[src/rtl/piezo_sched.sv]
// rtl/piezo_sched.sv - arbitration and sequencing of buzzer tunes onto one shared tune player
// Fault alarm (2) outranks fanfare (1) outranks beep (0); a pending fault cuts a lower tune short.
module piezo_sched #(
   parameter logic [23:0] GAP_CYCLES = 24'h100000,
   parameter bit          FAST_SIM   = 1'b1
) (
   input  logic       clk,
   input  logic       rst_n,
   input  logic [2:0] req,
   input  logic       mute,
   input  logic       tune_busy,
   output logic       go,
   output logic [1:0] tune_sel,
   output logic       abort,
   output logic [2:0] pending,
   output logic       busy,
   output logic       drop
);

   localparam logic [23:0] GAP_STEP = FAST_SIM ? 24'd16 : 24'd1;

   typedef enum logic [2:0] {
      S_IDLE,
      S_LAUNCH,
      S_WAIT_ACK,
      S_PLAY,
      S_GAP
   } state_t;

   state_t      state_q, state_d;
   logic [2:0]  pending_q, pending_d;
   logic [1:0]  sel_q, sel_d;
   logic [2:0]  ack_cnt_q, ack_cnt_d;
   logic [23:0] gap_cnt_q, gap_cnt_d;
   logic        abort_q, abort_d;
   logic        drop_q, drop_d;
   logic [24:0] gap_sum;
   logic        preempt;

   always_comb begin
      state_d   = state_q;
      pending_d = pending_q;
      sel_d     = sel_q;
      ack_cnt_d = ack_cnt_q;
      gap_cnt_d = gap_cnt_q;
      abort_d   = 1'b0;
      drop_d    = 1'b0;
      gap_sum   = {1'b0, gap_cnt_q} + {1'b0, GAP_STEP};
      preempt   = mute || (pending_q[2] && (sel_q != 2'd2));

      case (state_q)
         S_IDLE: begin
            if ((pending_q != 3'b000) && !mute) begin
               if (pending_q[2])      sel_d = 2'd2;
               else if (pending_q[1]) sel_d = 2'd1;
               else                   sel_d = 2'd0;
               state_d = S_LAUNCH;
            end
         end
         S_LAUNCH: begin
            pending_d = pending_q & ~(3'b001 << sel_q);
            ack_cnt_d = 3'd0;
            state_d   = S_WAIT_ACK;
         end
         S_WAIT_ACK: begin
            if (tune_busy) begin
               state_d = S_PLAY;
            end else if (ack_cnt_q == 3'd7) begin
               // eighth silent cycle: the launch is abandoned, not re-queued
               drop_d  = 1'b1;
               state_d = S_IDLE;
            end else begin
               ack_cnt_d = ack_cnt_q + 3'd1;
            end
         end
         S_PLAY: begin
            gap_cnt_d = 24'd0;
            if (preempt) begin
               abort_d = 1'b1;
               state_d = S_GAP;
            end else if (!tune_busy) begin
               state_d = S_GAP;
            end
         end
         S_GAP: begin
            if (gap_cnt_q >= GAP_CYCLES) begin
               state_d = S_IDLE;
            end else begin
               gap_cnt_d = gap_sum[24] ? 24'hFFFFFF : gap_sum[23:0];
            end
         end
         default: state_d = S_IDLE;
      endcase

      // a new request beats the launch-cycle clear of the same bit
      pending_d = mute ? 3'b000 : (pending_d | req);
   end

   always_ff @(posedge clk or negedge rst_n) begin
      if (!rst_n) begin
         state_q   <= S_IDLE;
         pending_q <= 3'b000;
         sel_q     <= 2'd0;
         ack_cnt_q <= 3'd0;
         gap_cnt_q <= 24'd0;
         abort_q   <= 1'b0;
         drop_q    <= 1'b0;
      end else begin
         state_q   <= state_d;
         pending_q <= pending_d;
         sel_q     <= sel_d;
         ack_cnt_q <= ack_cnt_d;
         gap_cnt_q <= gap_cnt_d;
         abort_q   <= abort_d;
         drop_q    <= drop_d;
      end
   end

   assign go       = (state_q == S_LAUNCH);
   assign busy     = (state_q != S_IDLE);
   assign tune_sel = sel_q;
   assign abort    = abort_q;
   assign drop     = drop_q;
   assign pending  = pending_q;

endmodule

[config.mk]
export PLATFORM = ihp-sg13g2
export DESIGN_NAME = piezo_sched
export DESIGN_NICKNAME = d
export VERILOG_FILES = /design/src/rtl/piezo_sched.sv
export SDC_FILE = /design/constraint.sdc
export NUM_CORES = 1
export LEC_CHECK = 0
export ABC_AREA = 1
export ABC_CLOCK_PERIOD_IN_PS = 2500
export BUFFER_PORTS_ARGS = -buffer_cell sg13g2_buf_4
export CAP_MARGIN = 10
export CORE_MARGIN = 20
export CORE_UTILIZATION = 30
export CTS_BUF_LIST = sg13g2_buf_4
export CTS_CLUSTER_SIZE = 7
export DETAILED_ROUTE_END_ITERATION = 12
export PLACE_DENSITY = 0.44
export SLEW_MARGIN = 20
export SYNTH_ARGS = -nofsm -noshare
export SYNTH_HDL_FRONTEND = slang
export SYNTH_SLANG_ARGS = --single-unit
[constraint.sdc]
create_clock -name clk -period 2.5 [get_ports clk]
set_input_delay 0.25 -clock clk [delete_from_list [all_inputs] [get_ports clk]]
set_output_delay 0.25 -clock clk [all_outputs]
set_load 0.03 [all_outputs]
---- Word-level counts from Yosys, hierarchy flattened ----
Cells that the tools add are included.
storage, ports and cells
  output and inout bits ................... 9
  latch bits .............................. 0
  logic and storage cells ................. 62
  memories kept ........................... 0
  RAM bits ................................ 0
  flip-flop bits (word level) ............. 37
  memory bits (read-only) ................. 0
cells by class
  divide/modulo/power cells ............... 0
  bitwise operators ....................... 3
  shift-type cells ........................ 1
  add/subtract/negate cells ............... 2
  $mul .................................... 0
  equal/unequal tests ..................... 13
  reductions and logical operators ........ 13
  $lt $le $gt $ge ......................... 1
  multiplexer cells ....................... 22
operators by type and width
  kind                                                                      number
  24-bit two-way mux                                                        2
  24-bit one-hot mux with 2 select lines                                    1
  3-bit two-way mux                                                         10
  24-bit by 5-bit adder with 25-bit output (second input constant)          1
  24-bit by 21-bit >= comparator with 1-bit output (second input constant)  1
  3-bit one-hot mux with 5 select lines                                     1
  2-bit inequality test (second input constant)                             6
  3-bit by 2-bit equality test with 1-bit output (second input constant)    2
  3-bit equality test (second input constant)                               2
  1-bit two-way mux                                                         6
  3-bit inequality test (second input constant)                             2
  3-bit one-hot mux with 2 select lines                                     1
  3-bit nonzero test                                                        2
  2-bit AND reduction                                                       2
  4-bit AND reduction                                                       1
  2-bit nonzero test                                                        2
  3-bit by 1-bit adder with 3-bit output (second input constant)            1
  3-bit bitwise AND                                                         1
  3-bit by 1-bit equality test with 1-bit output (second input constant)    1
  3-bit zero test                                                           1
  3-bit inverter                                                            1
  3-bit OR                                                                  1
  3-bit AND reduction                                                       1
  1-bit by 2-bit left shift with 3-bit output (first input constant)        1
  4 further kinds                                                           5

---- Longest topological paths before layout ----
Gate-level depths: netlist of the first run.
  depth after elaboration ................. 6
  mapped depth ............................ 10
  gate-level depth less buffers ........... 10

---- Worst setup path after synthesis of the first run ----
Ideal clock, no wire load.
  path kind ............................... reg2reg
  from .................................... reg gap_cnt_q[4]
  to ...................................... reg gap_cnt_q[20]
  slack ................................... 1.107 ns
  arrival ................................. 1.269 ns
  buffers on the path ..................... 0
  period minus slack after synthesis ...... 1.393 ns
  cell stages (with the launch flop) ...... 11
  cell sequence ........................... dfrbpq_1 nand2_2 nor3_2 nand4_1 nor3_2 nand4_1 nor3_2 nand3_1 nand2b_2 nand3_1 a21oi_1
on the way
  longest elaborated chain between the ends .. 4
  elaborated cells on any way between the ends .. 7
  classes of those cells .................. add/sub: 1; order compare: 1; eq/ne: 1; mux: 3; reduce/logical: 1
RTL lines
  item                                      RTL line  source
  start, declared                           34        logic [23:0] gap_cnt_q, gap_cnt_d;
  start signal, assigned                    113       gap_cnt_q <= gap_cnt_d;
  24-bit by 5-bit adder with 25-bit output  48        gap_sum = {1'b0, gap_cnt_q} + {1'b0, GAP_STEP};
  24-bit two-way mux                        89        gap_cnt_d = gap_sum[24] ? 24'hFFFFFF : gap_sum[23:0];
  24-bit two-way mux                        86        if (gap_cnt_q >= GAP_CYCLES) begin
  24-bit one-hot mux with 2 select lines    51        case (state_q)
Several ways; a longest one is shown, not always the timed one. The select of a mux whose other input is x is not followed.
A chain may end at the register's enable or synchronous reset.

---- Worst setup path after layout of the first run ----
Same ends and word-level chain as after synthesis.

==> out/metrics.json, run 1 <==
{
  "result_of_the_run": {"value": "finished, final reports clean"},
  "yosysUniqueCellTypes": {"value": 19},
  "route.vias.total": {"value": 1344},
  "first_pass_grt_wire_length": {"value": 7.80, "unit": "mm"},
  "synth.avg_cell_area": {"value": 14.5, "unit": "µm²"},
  "nets": {"value": 246},
  "place_congestion": {"value": 0.496},
  "fp.dieArea": {"value": 19600, "unit": "µm²"},
  "power.static_leakage": {"value": 389, "unit": "nW"},
  "cp_data_arrival_time": {"value": 1.75, "unit": "ns"},
  "irDropWorstVdd": {"value": 4.28, "unit": "mV"},
  "synth.cell_area": {"value": 3010, "unit": "µm²"},
  "io-pin-count": {"value": 16},
  "min_delay_path_depth": {"value": 2},
  "num_tap_cells": {"value": 0},
  "postSynthNetCount": {"value": 214},
  "wl_metal4": {"value": 37, "unit": "µm"},
  "synthCells": {"value": 207},
  "cts.htree.levels": {"value": 3},
  "floorplan.die.height": {"value": 140, "unit": "µm"},
  "cp-end-kind": {"value": "flop"},
  "synthesis.yosys.warnings": {"value": 1},
  "tritoncts": {"value": "built"},
  "min_delay_worst_endpoint": {"value": "pending[2]$_DFF_PN0_"},
  "drv_fanout": {"value": 0},
  "io_buffers": {"value": 15},
  "reg2reg_path_depth": {"value": 10},
  "post-dp-hpwl": {"value": 3.64, "unit": "mm"},
  "synth-seq-area-share": {"value": 53.8, "unit": "%"},
  "root_buffer": {"value": "sg13g2_buf_4"},
  "ant_nets": {"value": 0},
  "drt_first_iter_violations": {"value": 73},
  "worstReg2RegStart": {"value": "gap_cnt_q[4]$_DFFE_PN0P_"},
  "criticalPathCategory": {"value": "reg2reg"},
  "metal3WireLength": {"value": 2.17, "unit": "mm"},
  "drt_first_pass_iters": {"value": 4},
  "timing_max_transition_violations_final": {"value": 0},
  "capturing_point_of_the_worst_reg2reg_path": {"value": "gap_cnt_q[20]$_DFFE_PN0P_"},
  "insertedDiodeCount": {"value": 0},
  "critPathRequiredTime": {"value": 2.60, "unit": "ns"},
  "place_area": {"value": 3260, "unit": "µm²"},
  "antenna_found_initial": {"value": 0},
  "drt-total-wl": {"value": 4.79, "unit": "mm"},
  "hold_path.startpoint": {"value": "mute"},
  "layout_worst_path_cycle_share": {"value": 66.0, "unit": "%"},
  "worst_clock_skew": {"value": 0.00596, "unit": "ns"},
  "path_clk_slew": {"value": 0.04, "unit": "ns"},
  "route.detailed.vias_per_inst": {"value": 5.51},
  "rrSetupSlack": {"value": 0.85, "unit": "ns"},
  "final-setup-viol-count": {"value": 0},
  "max-slew-margin-rel": {"value": 86.0, "unit": "%"},
  "grt_pass1_vias": {"value": 1329},
  "postCtsHoldBufs": {"value": 0},
  "routed_wire_length_per_instance": {"value": 19.6, "unit": "µm"},
  "setup_repair_after_global_routing_missed_its_margin": {"value": "false"},
  "critical_path.max_fanout": {"value": 4},
  "timing.hold.worst.class": {"value": "in2reg"},
  "fraction_of_final_layout_cells_sized_beyond_drive_strength_1": {"value": 12.3, "unit": "%"},
  "maxCapViolations": {"value": 0},
  "cts_resized": {"value": 0},
  "core-area": {"value": 9430, "unit": "µm²"},
  "grt_usage": {"value": 3.66, "unit": "%"},
  "clock.fmax": {"value": 606, "unit": "MHz"},
  "timing.final.crit_period": {"value": 1.65, "unit": "ns"},
  "post-cts-setup-buffers": {"value": 0},
  "cts.path.max_buffers": {"value": 2},
  "rows": {"value": 25},
  "grt_remaining_overflow": {"value": 0},
  "cts_num_sinks": {"value": 33},
  "finalHoldViolations": {"value": 0},
  "powerDensity": {"value": 544, "unit": "nW/µm²"},
  "metal2Wirelength": {"value": 2.58, "unit": "mm"},
  "grt_max_degree": {"value": 9},
  "tns": {"value": 0, "unit": "ns"},
  "drc_errors": {"value": 0},
  "clock_latency": {"value": 0.23, "unit": "ns"},
  "worst_pin_slew": {"value": 0.350, "unit": "ns"},
  "start_util": {"value": 31.9, "unit": "%"},
  "postLayoutCellArea": {"value": 3430, "unit": "µm²"},
  "worstSetupStartpointType": {"value": "flop"},
  "synthesis_to_finish_area_growth": {"value": 14.1, "unit": "%"},
  "die-width": {"value": 140, "unit": "µm"},
  "numCtsBuffers": {"value": 9},
  "ys_ff_latch": {"value": 33}
}
==> area by class of cell <==
class	instances	area [µm²]
Fill cell	616	6010
Clock buffer	9	131
Timing Repair Buffer	25	290
Clock inverter	7	38.1
Inverter	39	214
Multi-Input combinational cell	131	1140
Sequential cell	33	1620
==> per-stage QoR <==
step                      instances  setup WS (ns)  hold slack (ns)  power (mW)  utilization [%]
final                           244          0.850            0.176        1.86             36.3
after global placement          228          0.799            0.269        1.61             34.6
after floorplan                 207           1.11            0.256        1.44                -
after detailed placement        228          0.824            0.269        1.60             34.6
after global routing            244          0.642            0.150        1.98             36.3
after CTS                       244          0.831            0.163        1.89             36.3
==> worst max-delay path, stage by stage (launching register included) <==
cell	delay, ns
sg13g2_dfrbpq_1	0.22
sg13g2_nand2_2	0.09
sg13g2_nor3_2	0.10
sg13g2_nand4_1	0.23
sg13g2_nor3_2	0.13
sg13g2_nand4_1	0.24
sg13g2_nor3_2	0.17
sg13g2_nand3_1	0.15
sg13g2_nand2b_2	0.05
sg13g2_nand3_1	0.07
sg13g2_a21oi_1	0.07
==> kinds of logic after synthesis <==
| family | share of synthesized area [%] |
|---|---|
| AO/OA/AOI/OAI | 11.8 |
| flip-flops | 53.8 |
| buffers and inverters | 8.33 |
| AND/OR/NAND/NOR | 26.1 |
==> worst max-delay path by stage <==
stage	from	end	slack [ns]	cells past startpoint
2_1_floorplan	gap_cnt_q[4]$_DFFE_PN0P_	gap_cnt_q[20]$_DFFE_PN0P_	1.11	10
3_3_place_gp	gap_cnt_q[4]$_DFFE_PN0P_	gap_cnt_q[20]$_DFFE_PN0P_	0.80	10
3_5_place_dp	gap_cnt_q[4]$_DFFE_PN0P_	gap_cnt_q[20]$_DFFE_PN0P_	0.82	10
4_1_cts	gap_cnt_q[4]$_DFFE_PN0P_	gap_cnt_q[20]$_DFFE_PN0P_	0.83	10
5_1_grt	gap_cnt_q[4]$_DFFE_PN0P_	gap_cnt_q[20]$_DFFE_PN0P_	0.64	10
6_report	gap_cnt_q[4]$_DFFE_PN0P_	gap_cnt_q[20]$_DFFE_PN0P_	0.85	10
==> flip-flops by register name (all words and copies together), names as in the netlist <==
name	count
gap_cnt_q	20
ack_cnt_q	3
pending	3
state_q	3
tune_sel	2
abort	1
drop	1
==> synthesized netlist by cell type <==
| cell | n | share of area (%) |
|---|---|---|
| sg13g2_inv_1 | 38 | 6.9 |
| sg13g2_buf_4 | 1 | 0.48 |
| sg13g2_nor3_2 | 3 | 1.6 |
| sg13g2_nand4_1 | 4 | 1.4 |
| sg13g2_a21oi_1 | 30 | 9.1 |
| sg13g2_nand2b_1 | 6 | 1.8 |
| sg13g2_nand2_1 | 23 | 5.6 |
| sg13g2_inv_2 | 1 | 0.24 |
| sg13g2_a22oi_1 | 1 | 0.36 |
| sg13g2_nand3_1 | 15 | 4.5 |
| sg13g2_dfrbpq_1 | 33 | 54 |
| sg13g2_nand2_2 | 1 | 0.36 |
| sg13g2_nor4_1 | 2 | 0.72 |
| sg13g2_nor2_1 | 27 | 6.5 |
| sg13g2_o21ai_1 | 8 | 2.4 |
| sg13g2_nor3_1 | 6 | 1.8 |
| sg13g2_nand2b_2 | 1 | 0.48 |
| sg13g2_buf_1 | 3 | 0.72 |
| sg13g2_nor2b_1 | 4 | 1.2 |
==> metal layers <==
metal | vias up | track usage (%) | part of all wire [%]
Metal1 | 761 | - | -
Metal2 | 577 | 8.76 | 54
Metal3 | 6 | 6.19 | 45
Metal4 | 0 | 0 | 0.77
Metal5 | - | 0 | 0
==> cell usage in the layout (no fill, tap or decap) <==
cell type and n:
sg13g2_nor2b_1 4, sg13g2_nor3_2 3, sg13g2_nor3_1 6, sg13g2_dfrbpq_1 33, sg13g2_inv_1 45, sg13g2_nand2b_1 6
sg13g2_buf_1 10, sg13g2_nand2_2 1, sg13g2_nand4_1 4, sg13g2_nand3_1 15, sg13g2_inv_2 1, sg13g2_a21oi_1 30
sg13g2_nor4_1 2, sg13g2_a22oi_1 1, sg13g2_nor2_1 27, sg13g2_nand2b_2 1, sg13g2_nand2_1 23, sg13g2_buf_4 24
sg13g2_o21ai_1 8
==> power by group <==
group | switching (mW) | internal, mW | total (mW)
clock | 0.136 | 0.140 | 0.277
combinational | 0.308 | 0.196 | 0.505
sequential | 0.0862 | 0.997 | 1.08
total | 0.531 | 1.33 | 1.86
Power figures use the tool's default switching activity.
==> inputs of run 2 (changes only) <==
ABC_AREA = 0   (was 1)
ABC_CLOCK_PERIOD_IN_PS = 1460   (was 2500)
PLACE_DENSITY = 0.45   (was 0.44)
clock period = 1.46 ns   (was 2.5 ns; I/O delays follow)
==> out/metrics.json, run 2 <==
{
  "floorplan.die.height": {"value": 144, "unit": "µm", "change": "+2.5%"},
  "path_clk_slew": {"value": 0.04, "unit": "ns", "change": "about the same"},
  "yosysUniqueCellTypes": {"value": 27, "change": "+8"},
  "first_pass_grt_wire_length": {"value": 9.45, "unit": "mm", "change": "+21%"},
  "routed_wire_length_per_instance": {"value": 24.9, "unit": "µm", "change": "+27%"},
  "io-pin-count": {"value": 16, "change": "unchanged"},
  "synth.top_cells.by_count": {"value": "33 x sg13g2_dfrbpq_1, 19 x sg13g2_inv_1, 17 x sg13g2_nand4_1"},
  "postCtsHoldBufs": {"value": 0, "change": "unchanged"},
  "powerDensity": {"value": 750, "unit": "nW/µm²", "change": "+38%"},
  "setup.worst_path.start": {"value": "state_q[2]$_DFFE_PN0P_"},
  "die-width": {"value": 144, "unit": "µm", "change": "+2.5%"},
  "io_buffers": {"value": 15, "change": "unchanged"},
  "postSynthNetCount": {"value": 202, "change": "-5.6%"},
  "layout_worst_path_cycle_share": {"value": 85.6, "unit": "%", "change": "+20 points"},
  "cts_resized": {"value": 0, "change": "unchanged"},
  "start_util": {"value": 31.7, "unit": "%", "change": "-0.15 points"},
  "critical_path.max_fanout": {"value": 8, "change": "+4"},
  "mostFrequentLayoutCells": {"value": "33 x sg13g2_dfrbpq_1, 26 x sg13g2_inv_1, 24 x sg13g2_buf_4"},
  "drc_errors": {"value": 0, "change": "unchanged"},
  "antenna_found_initial": {"value": 0, "change": "unchanged"},
  "insertedDiodeCount": {"value": 0, "change": "unchanged"},
  "rows": {"value": 26, "change": "+4.0%"},
  "synth-seq-area-share": {"value": 50.3, "unit": "%", "change": "-3.5 points"},
  "largest_register": {"value": "gap_cnt_q"},
  "result_of_the_run": {"value": "finished, final reports clean"},
  "worst_clock_skew": {"value": 0.00338, "unit": "ns", "change": "-0.00258 ns"},
  "synthesis_to_finish_area_growth": {"value": 12.1, "unit": "%"},
  "synth.avg_cell_area": {"value": 16.5, "unit": "µm²", "change": "+14%"},
  "worstSetupStartpointType": {"value": "flop"},
  "synthCells": {"value": 195, "change": "-5.8%"},
  "critPathRequiredTime": {"value": 1.57, "unit": "ns", "change": "-1.03 ns"},
  "hold_path.startpoint": {"value": "mute"},
  "grt_pass1_vias": {"value": 1589, "change": "+20%"},
  "fillCellCount": {"value": 667, "change": "+8.3%"},
  "fp.dieArea": {"value": 20600, "unit": "µm²", "change": "+5.0%"},
  "numCtsBuffers": {"value": 9, "change": "unchanged"},
  "setup_repair_after_global_routing_missed_its_margin": {"value": "false"},
  "timing_max_transition_violations_final": {"value": 0, "change": "unchanged"},
  "timing.hold.worst.class": {"value": "in2reg"},
  "place_congestion": {"value": 0.461, "change": "-7.1%"},
  "final_critical_path_setup_slack": {"value": 0.211, "unit": "ns", "change": "-0.639 ns"},
  "clock_latency": {"value": 0.23, "unit": "ns", "change": "about the same"},
  "ant_nets": {"value": 0, "change": "unchanged"},
  "grt_usage": {"value": 4.22, "unit": "%", "change": "+0.56 points"},
  "timing.final.crit_period": {"value": 1.25, "unit": "ns", "change": "-0.401 ns"},
  "synth.cell_area": {"value": 3220, "unit": "µm²", "change": "+7.0%"},
  "nets": {"value": 235, "change": "-4.5%"},
  "num_tap_cells": {"value": 0, "change": "unchanged"},
  "worstReg2RegStart": {"value": "state_q[2]$_DFFE_PN0P_"},
  "drt-total-wl": {"value": 5.81, "unit": "mm", "change": "+21%"},
  "max-slew-margin-rel": {"value": 90.0, "unit": "%", "change": "+3.9 points"},
  "cp_data_arrival_time": {"value": 1.36, "unit": "ns", "change": "-0.39 ns"},
  "post-synth-top-area-fraction": {"value": 50.3, "unit": "%", "change": "-3.5 points"},
  "power.clock.fraction": {"value": 17.5, "unit": "%", "change": "+2.7 points"},
  "drt_first_iter_violations": {"value": 67, "change": "-8.2%"},
  "route.detailed.vias_per_inst": {"value": 6.55, "change": "+19%"},
  "cts.path.max_buffers": {"value": 2, "change": "unchanged"},
  "switchingPower": {"value": 0.751, "unit": "mW", "change": "+41%"},
  "synthesis.yosys.warnings": {"value": 1, "change": "unchanged"},
  "fraction_of_final_layout_cells_sized_beyond_drive_strength_1": {"value": 12.0, "unit": "%", "change": "-0.28 points"},
  "post-route-util": {"value": 35.5, "unit": "%", "change": "-0.80 points"},
  "post-dp-hpwl": {"value": 4.32, "unit": "mm", "change": "+19%"},
  "drv_fanout": {"value": 0, "change": "unchanged"},
  "cts_num_sinks": {"value": 33, "change": "unchanged"},
  "route.vias.total": {"value": 1525, "change": "+13%"},
  "criticalPathCategory": {"value": "reg2reg"},
  "final-setup-viol-count": {"value": 0, "change": "unchanged"},
  "switching_share": {"value": 27.8, "unit": "%", "change": "-0.72 points"},
  "finalHoldViolations": {"value": 0, "change": "unchanged"},
  "ys_ff_latch": {"value": 33, "change": "unchanged"},
  "synth_most_common_cell": {"value": "sg13g2_dfrbpq_1"},
  "root_buffer": {"value": "sg13g2_buf_4"},
  "detailedPlace.worstSlack": {"value": 0.225, "unit": "ns", "change": "-0.600 ns"},
  "p_total": {"value": 2.70, "unit": "mW", "change": "+45%"},
  "power.static_leakage": {"value": 421, "unit": "nW", "change": "+8.2%"},
  "post_synth_top_flop": {"value": "sg13g2_dfrbpq_1"},
  "mostFrequentLayoutCell": {"value": "sg13g2_dfrbpq_1"},
  "yosys-top-cells-area": {"value": "sg13g2_dfrbpq_1 50%, sg13g2_nand4_1 5.8%, sg13g2_a22oi_1 4.4%"},
  "worst_pin_slew": {"value": 0.252, "unit": "ns", "change": "-0.0986 ns"},
  "core-area": {"value": 10100, "unit": "µm²", "change": "+7.5%"},
  "largest_register_ffs": {"value": 20, "change": "unchanged"},
  "grt_max_degree": {"value": 9, "change": "unchanged"},
  "irDropWorstVdd": {"value": 4.43, "unit": "mV", "change": "+3.5%"},
  "tns": {"value": 0, "unit": "ns", "change": "unchanged"},
  "combinational_share_of_power": {"value": 26.6, "unit": "%", "change": "-0.5 points"},
  "internal_power": {"value": 1.95, "unit": "mW", "change": "+47%"},
  "post-cts-setup-buffers": {"value": 0, "change": "unchanged"},
  "grt_remaining_overflow": {"value": 0, "change": "unchanged"},
  "power.sequential.fraction": {"value": 55.9, "unit": "%", "change": "-2.2 points"},
  "tritoncts": {"value": "built"},
  "yosysTopAreaCell": {"value": "sg13g2_dfrbpq_1"},
  "cp-end-kind": {"value": "flop"},
  "maxCapViolations": {"value": 0, "change": "unchanged"},
  "clock.fmax": {"value": 801, "unit": "MHz", "change": "+32%"},
  "cts.htree.levels": {"value": 3, "change": "unchanged"},
  "drt_first_pass_iters": {"value": 4, "change": "unchanged"}
}
==> run 2: changes by cell type after synthesis, sizes merged, moves of 12 or more <==
cell / change
inv: -20
nor2: -18
nand2: -17
a22oi: +12
a21oi: -18
nand4: +13
==> run 2: cell families after synthesis <==
kind of cell	count (synthesis)	share of synthesized area, %
AND/OR/NAND/NOR	85	27.0
AO/OA/AOI/OAI	43	13.2
flip-flops	33	50.3
buffers and inverters	30	7.33
multiplexers	4	2.26
==> run 2: worst paths after layout <==
check / end / slack [ns] / cells past startpoint
min reg2reg: gap_cnt_q[22]$_DFFE_PN0P_ / 0.29 / 1
max reg2reg: gap_cnt_q[12]$_DFFE_PN0P_ / 0.21 / 6
max in group asynchronous: ack_cnt_q[0]$_DFFE_PN0P_ / 1.02 / 2
min: pending[2]$_DFF_PN0_ / 0.06 / 2
min in group asynchronous: gap_cnt_q[21]$_DFFE_PN0P_ / 0.12 / 1
max: gap_cnt_q[12]$_DFFE_PN0P_ / 0.21 / 6
==> run 2: power by group through the flow <==
stage	combinational, mW	clock (mW)	sequential (mW)
after floorplan	0.509	0	1.52
after global placement	0.718	0	1.52
after detailed placement	0.718	0	1.53
after CTS	0.725	0.490	1.51
after global routing	0.788	0.537	1.53
final	0.720	0.473	1.51
==> run 2: worst max-delay path, stage by stage, from the launching register on <==
cell,delay (ns)
sg13g2_dfrbpq_1,0.26
sg13g2_nor2b_1,0.19
sg13g2_nand3_1,0.16
sg13g2_buf_1,0.17
sg13g2_buf_1,0.16
sg13g2_a22oi_1,0.12
sg13g2_o21ai_1,0.07
==> run 2: final cells by class <==
| cell class | instances | area (µm²) | area share, % |
|---|---|---|---|
| multi-input cells | 132 | 1360 | 37.8 |
| inverters | 19 | 103 | 2.87 |
| clock inverters | 7 | 38.1 | 1.06 |
| repair buffers | 33 | 352 | 9.76 |
| flip-flops and latches | 33 | 1620 | 44.8 |
| clock buffers | 9 | 131 | 3.62 |
==> run 2: metal layers <==
layer	vias up	track usage, %	routed length (µm)
Metal5	-	0	0
Metal4	0	0	51
Metal3	19	7.11	2810
Metal2	703	10.1	2950
Metal1	803	-	-
==> run 2: stage by stage <==
stage / hold WS, ns / cell area, µm² / std cells
final: 0.0611 / 3610 / 233
after global routing: 0.0343 / 3610 / 233
after CTS: 0.0502 / 3610 / 233
after detailed placement: 0.277 / 3440 / 217
after global placement: 0.275 / 3440 / 217
after floorplan: 0.199 / 3220 / 195
==> inputs of run 3 (changes only) <==
ABC_CLOCK_PERIOD_IN_PS = 1100   (was 1460)
clock period = 1.1 ns   (was 1.46 ns; I/O delays follow)
==> out/metrics.json, run 3 (synthesis results as in run 2) <==
{
  "result_of_the_run": {"value": "finished, final reports clean"},
  "insertedDiodeCount": {"value": 0, "change": "unchanged"},
  "final_critical_path_setup_slack": {"value": 0.0587, "unit": "ns", "change": "-0.152 ns"},
  "clock_latency": {"value": 0.22, "unit": "ns", "change": "about the same"},
  "critPathRequiredTime": {"value": 1.21, "unit": "ns", "change": "-0.36 ns"},
  "first_pass_grt_wire_length": {"value": 9.22, "unit": "mm", "change": "-2.4%"},
  "io-pin-count": {"value": 16, "change": "unchanged"},
  "num_tap_cells": {"value": 0, "change": "unchanged"},
  "numCtsBuffers": {"value": 9, "change": "unchanged"},
  "route.detailed.vias_per_inst": {"value": 6.30, "change": "-3.8%"},
  "postLayoutCellArea": {"value": 3760, "unit": "µm²", "change": "+4.2%"},
  "die-width": {"value": 144, "unit": "µm", "change": "unchanged"},
  "drc_errors": {"value": 0, "change": "unchanged"},
  "crit_path_max_incr_delay": {"value": 0.22, "unit": "ns", "change": "-0.04 ns"},
  "p_total": {"value": 3.66, "unit": "mW", "change": "+35%"},
  "hold_slack": {"value": 0.0321, "unit": "ns", "change": "-0.0290 ns"},
  "irDropWorstVdd": {"value": 5.80, "unit": "mV", "change": "+31%"},
  "detailedPlace.worstSlack": {"value": 0.0527, "unit": "ns", "change": "-0.172 ns"},
  "power.static_leakage": {"value": 411, "unit": "nW", "change": "-2.3%"},
  "drt_first_iter_violations": {"value": 46, "change": "-31%"},
  "metal2Wirelength": {"value": 2.96, "unit": "mm", "change": "+0.20%"},
  "maxCapViolations": {"value": 0, "change": "unchanged"},
  "largest_register": {"value": "gap_cnt_q"},
  "place_congestion": {"value": 0.461, "change": "unchanged"},
  "drv_fanout": {"value": 0, "change": "unchanged"},
  "cts.path.max_buffers": {"value": 2, "change": "unchanged"},
  "grt_max_degree": {"value": 9, "change": "unchanged"},
  "tns": {"value": 0, "unit": "ns", "change": "unchanged"},
  "final-instance-count-excl-fill": {"value": 249, "change": "+6.9%"},
  "cts_num_sinks": {"value": 33, "change": "unchanged"},
  "grt_pass1_vias": {"value": 1647, "change": "+3.7%"},
  "fraction_of_final_layout_cells_sized_beyond_drive_strength_1": {"value": 15.7, "unit": "%", "change": "+3.6 points"},
  "path_clk_slew": {"value": 0.04, "unit": "ns", "change": "about the same"},
  "cp-end-kind": {"value": "flop"},
  "mostFrequentLayoutCells": {"value": "32 x sg13g2_dfrbpq_1, 26 x sg13g2_inv_1, 26 x sg13g2_buf_4"},
  "tritoncts": {"value": "built"},
  "place_area": {"value": 3560, "unit": "µm²", "change": "+3.5%"},
  "worst_pin_slew": {"value": 0.243, "unit": "ns", "change": "-0.00916 ns"},
  "grt_usage": {"value": 4.07, "unit": "%", "change": "-0.15 points"},
  "nets": {"value": 251, "change": "+6.8%"},
  "setup_repair_after_global_routing_missed_its_margin": {"value": "false"},
  "timing.critical_path.buf_inv": {"value": 2, "change": "unchanged"},
  "worst_path_max_delay_cell": {"value": "sg13g2_dfrbpq_1"},
  "ant_nets": {"value": 0, "change": "unchanged"},
  "wl_metal4": {"value": 96, "unit": "µm", "change": "+88%"},
  "drt_first_pass_iters": {"value": 4, "change": "unchanged"},
  "io_buffers": {"value": 15, "change": "unchanged"},
  "route.vias.total": {"value": 1568, "change": "+2.8%"},
  "synthesis_to_finish_area_growth": {"value": 16.8, "unit": "%"},
  "powerDensity": {"value": 973, "unit": "nW/µm²", "change": "+30%"},
  "final-setup-viol-count": {"value": 0, "change": "unchanged"},
  "rows": {"value": 26, "change": "unchanged"},
  "grt_remaining_overflow": {"value": 0, "change": "unchanged"},
  "post-route-util": {"value": 37.0, "unit": "%", "change": "+1.5 points"},
  "timing.critical_path.max_delay_family": {"value": "simple AND/OR/NAND/NOR gates"},
  "worst_clock_skew": {"value": 0.00674, "unit": "ns", "change": "+0.00336 ns"},
  "crit_chain": {"value": "nor2b_1 -> nand3_1 -> buf_2 -> buf_1 -> a22oi_1 -> o21ai_1"},
  "largest_register_ffs": {"value": 20, "change": "unchanged"},
  "criticalPathCategory": {"value": "reg2reg"},
  "postCtsHoldBufs": {"value": 0, "change": "unchanged"},
  "floorplan.die.height": {"value": 144, "unit": "µm", "change": "unchanged"},
  "critical_path.max_fanout": {"value": 7, "change": "-1"},
  "drt-total-wl": {"value": 5.70, "unit": "mm", "change": "-2.0%"},
  "antenna_found_initial": {"value": 0, "change": "unchanged"},
  "cts.htree.levels": {"value": 3, "change": "unchanged"},
  "cp_data_arrival_time": {"value": 1.15, "unit": "ns", "change": "-0.21 ns"},
  "layout_worst_path_cycle_share": {"value": 94.7, "unit": "%", "change": "+9.1 points"},
  "finalHoldViolations": {"value": 0, "change": "unchanged"},
  "core-area": {"value": 10100, "unit": "µm²", "change": "unchanged"},
  "dpl.cell_count": {"value": 231, "change": "+6.5%"},
  "timing.hold.worst.class": {"value": "in2reg"},
  "start_util": {"value": 31.7, "unit": "%", "change": "unchanged"},
  "routed_wire_length_per_instance": {"value": 22.9, "unit": "µm", "change": "-8.3%"},
  "timing.final.crit_period": {"value": 1.04, "unit": "ns", "change": "-0.208 ns"},
  "clock.fmax": {"value": 960, "unit": "MHz", "change": "+20%"},
  "max-slew-margin-rel": {"value": 90.3, "unit": "%", "change": "+0.37 points"},
  "worstSetupStartpointType": {"value": "flop"},
  "post-dp-hpwl": {"value": 4.39, "unit": "mm", "change": "+1.5%"},
  "mostFrequentLayoutCell": {"value": "sg13g2_dfrbpq_1"},
  "fp.dieArea": {"value": 20600, "unit": "µm²", "change": "unchanged"},
  "root_buffer": {"value": "sg13g2_buf_4"},
  "metal3WireLength": {"value": 2.64, "unit": "mm", "change": "-5.9%"},
  "timing_max_transition_violations_final": {"value": 0, "change": "unchanged"}
}
[run 3: cell count changes in the layout (fill, tap and decap cells not counted)]
cell | previous run | this run
sg13g2_buf_4 | 24 | 26
sg13g2_buf_1 | 16 | 25
sg13g2_nand2_1 | 7 | 6
sg13g2_dfrbpq_1 | 33 | 32
sg13g2_and4_2 | 0 | 1
sg13g2_nand2_2 | 0 | 1
sg13g2_nor2b_2 | 0 | 1
sg13g2_buf_2 | 2 | 7
sg13g2_dfrbpq_2 | 0 | 1
sg13g2_nor2b_1 | 5 | 4
sg13g2_and4_1 | 6 | 5
[run 3: cell type report]
| cell class | count | area [µm²] |
|---|---|---|
| fill | 671 | 6390 |
| sequential | 33 | 1620 |
| multi-input combinational | 132 | 1370 |
| timing repair buffer | 49 | 492 |
| clock buffer | 9 | 131 |
| inverter | 19 | 103 |
| clock inverter | 7 | 38.1 |
[run 3: metal layers]
metal | share of wire (%) | up-vias | global-route usage [%]
Metal1 | - | 838 | -
Metal2 | 52 | 712 | 9.75
Metal3 | 46 | 18 | 6.85
Metal4 | 1.7 | 0 | 0
Metal5 | 0 | - | 0
[run 3: what timing repair did]
action / CTS / global route
resized for setup: 1 / 5
endpoints found under the setup margin: 1 / 12
pin swaps: 0 / 3
gates cloned: 0 / 0
setup buffers: 0 / 2
[run 3: report_power, final]
group	total, mW	internal [mW]	switching, mW
registers	1.99	1.87	0.117
logic	1.04	0.466	0.575
clock network	0.624	0.318	0.305
total	3.66	2.66	0.997
[run 3: path summary, 6_finish.rpt]
| check | startpoint | end | depth (start not counted) | slack, ns |
|---|---|---|---|---|
| worst max-delay path | state_q[2]$_DFFE_PN0P_ | gap_cnt_q[13]$_DFFE_PN0P_ | 6 | 0.06 |
| worst min-delay path | mute | pending[2]$_DFF_PN0_ | 2 | 0.03 |
| worst max register to register | state_q[2]$_DFFE_PN0P_ | gap_cnt_q[13]$_DFFE_PN0P_ | 6 | 0.06 |
| worst min register to register | gap_cnt_q[22]$_DFFE_PN0P_ | gap_cnt_q[22]$_DFFE_PN0P_ | 1 | 0.29 |
| max in group asynchronous | rst_n | drop$_DFF_PN0_ | 2 | 0.70 |
| min in group asynchronous | rst_n | gap_cnt_q[8]$_DFFE_PN0P_ | 1 | 0.10 |
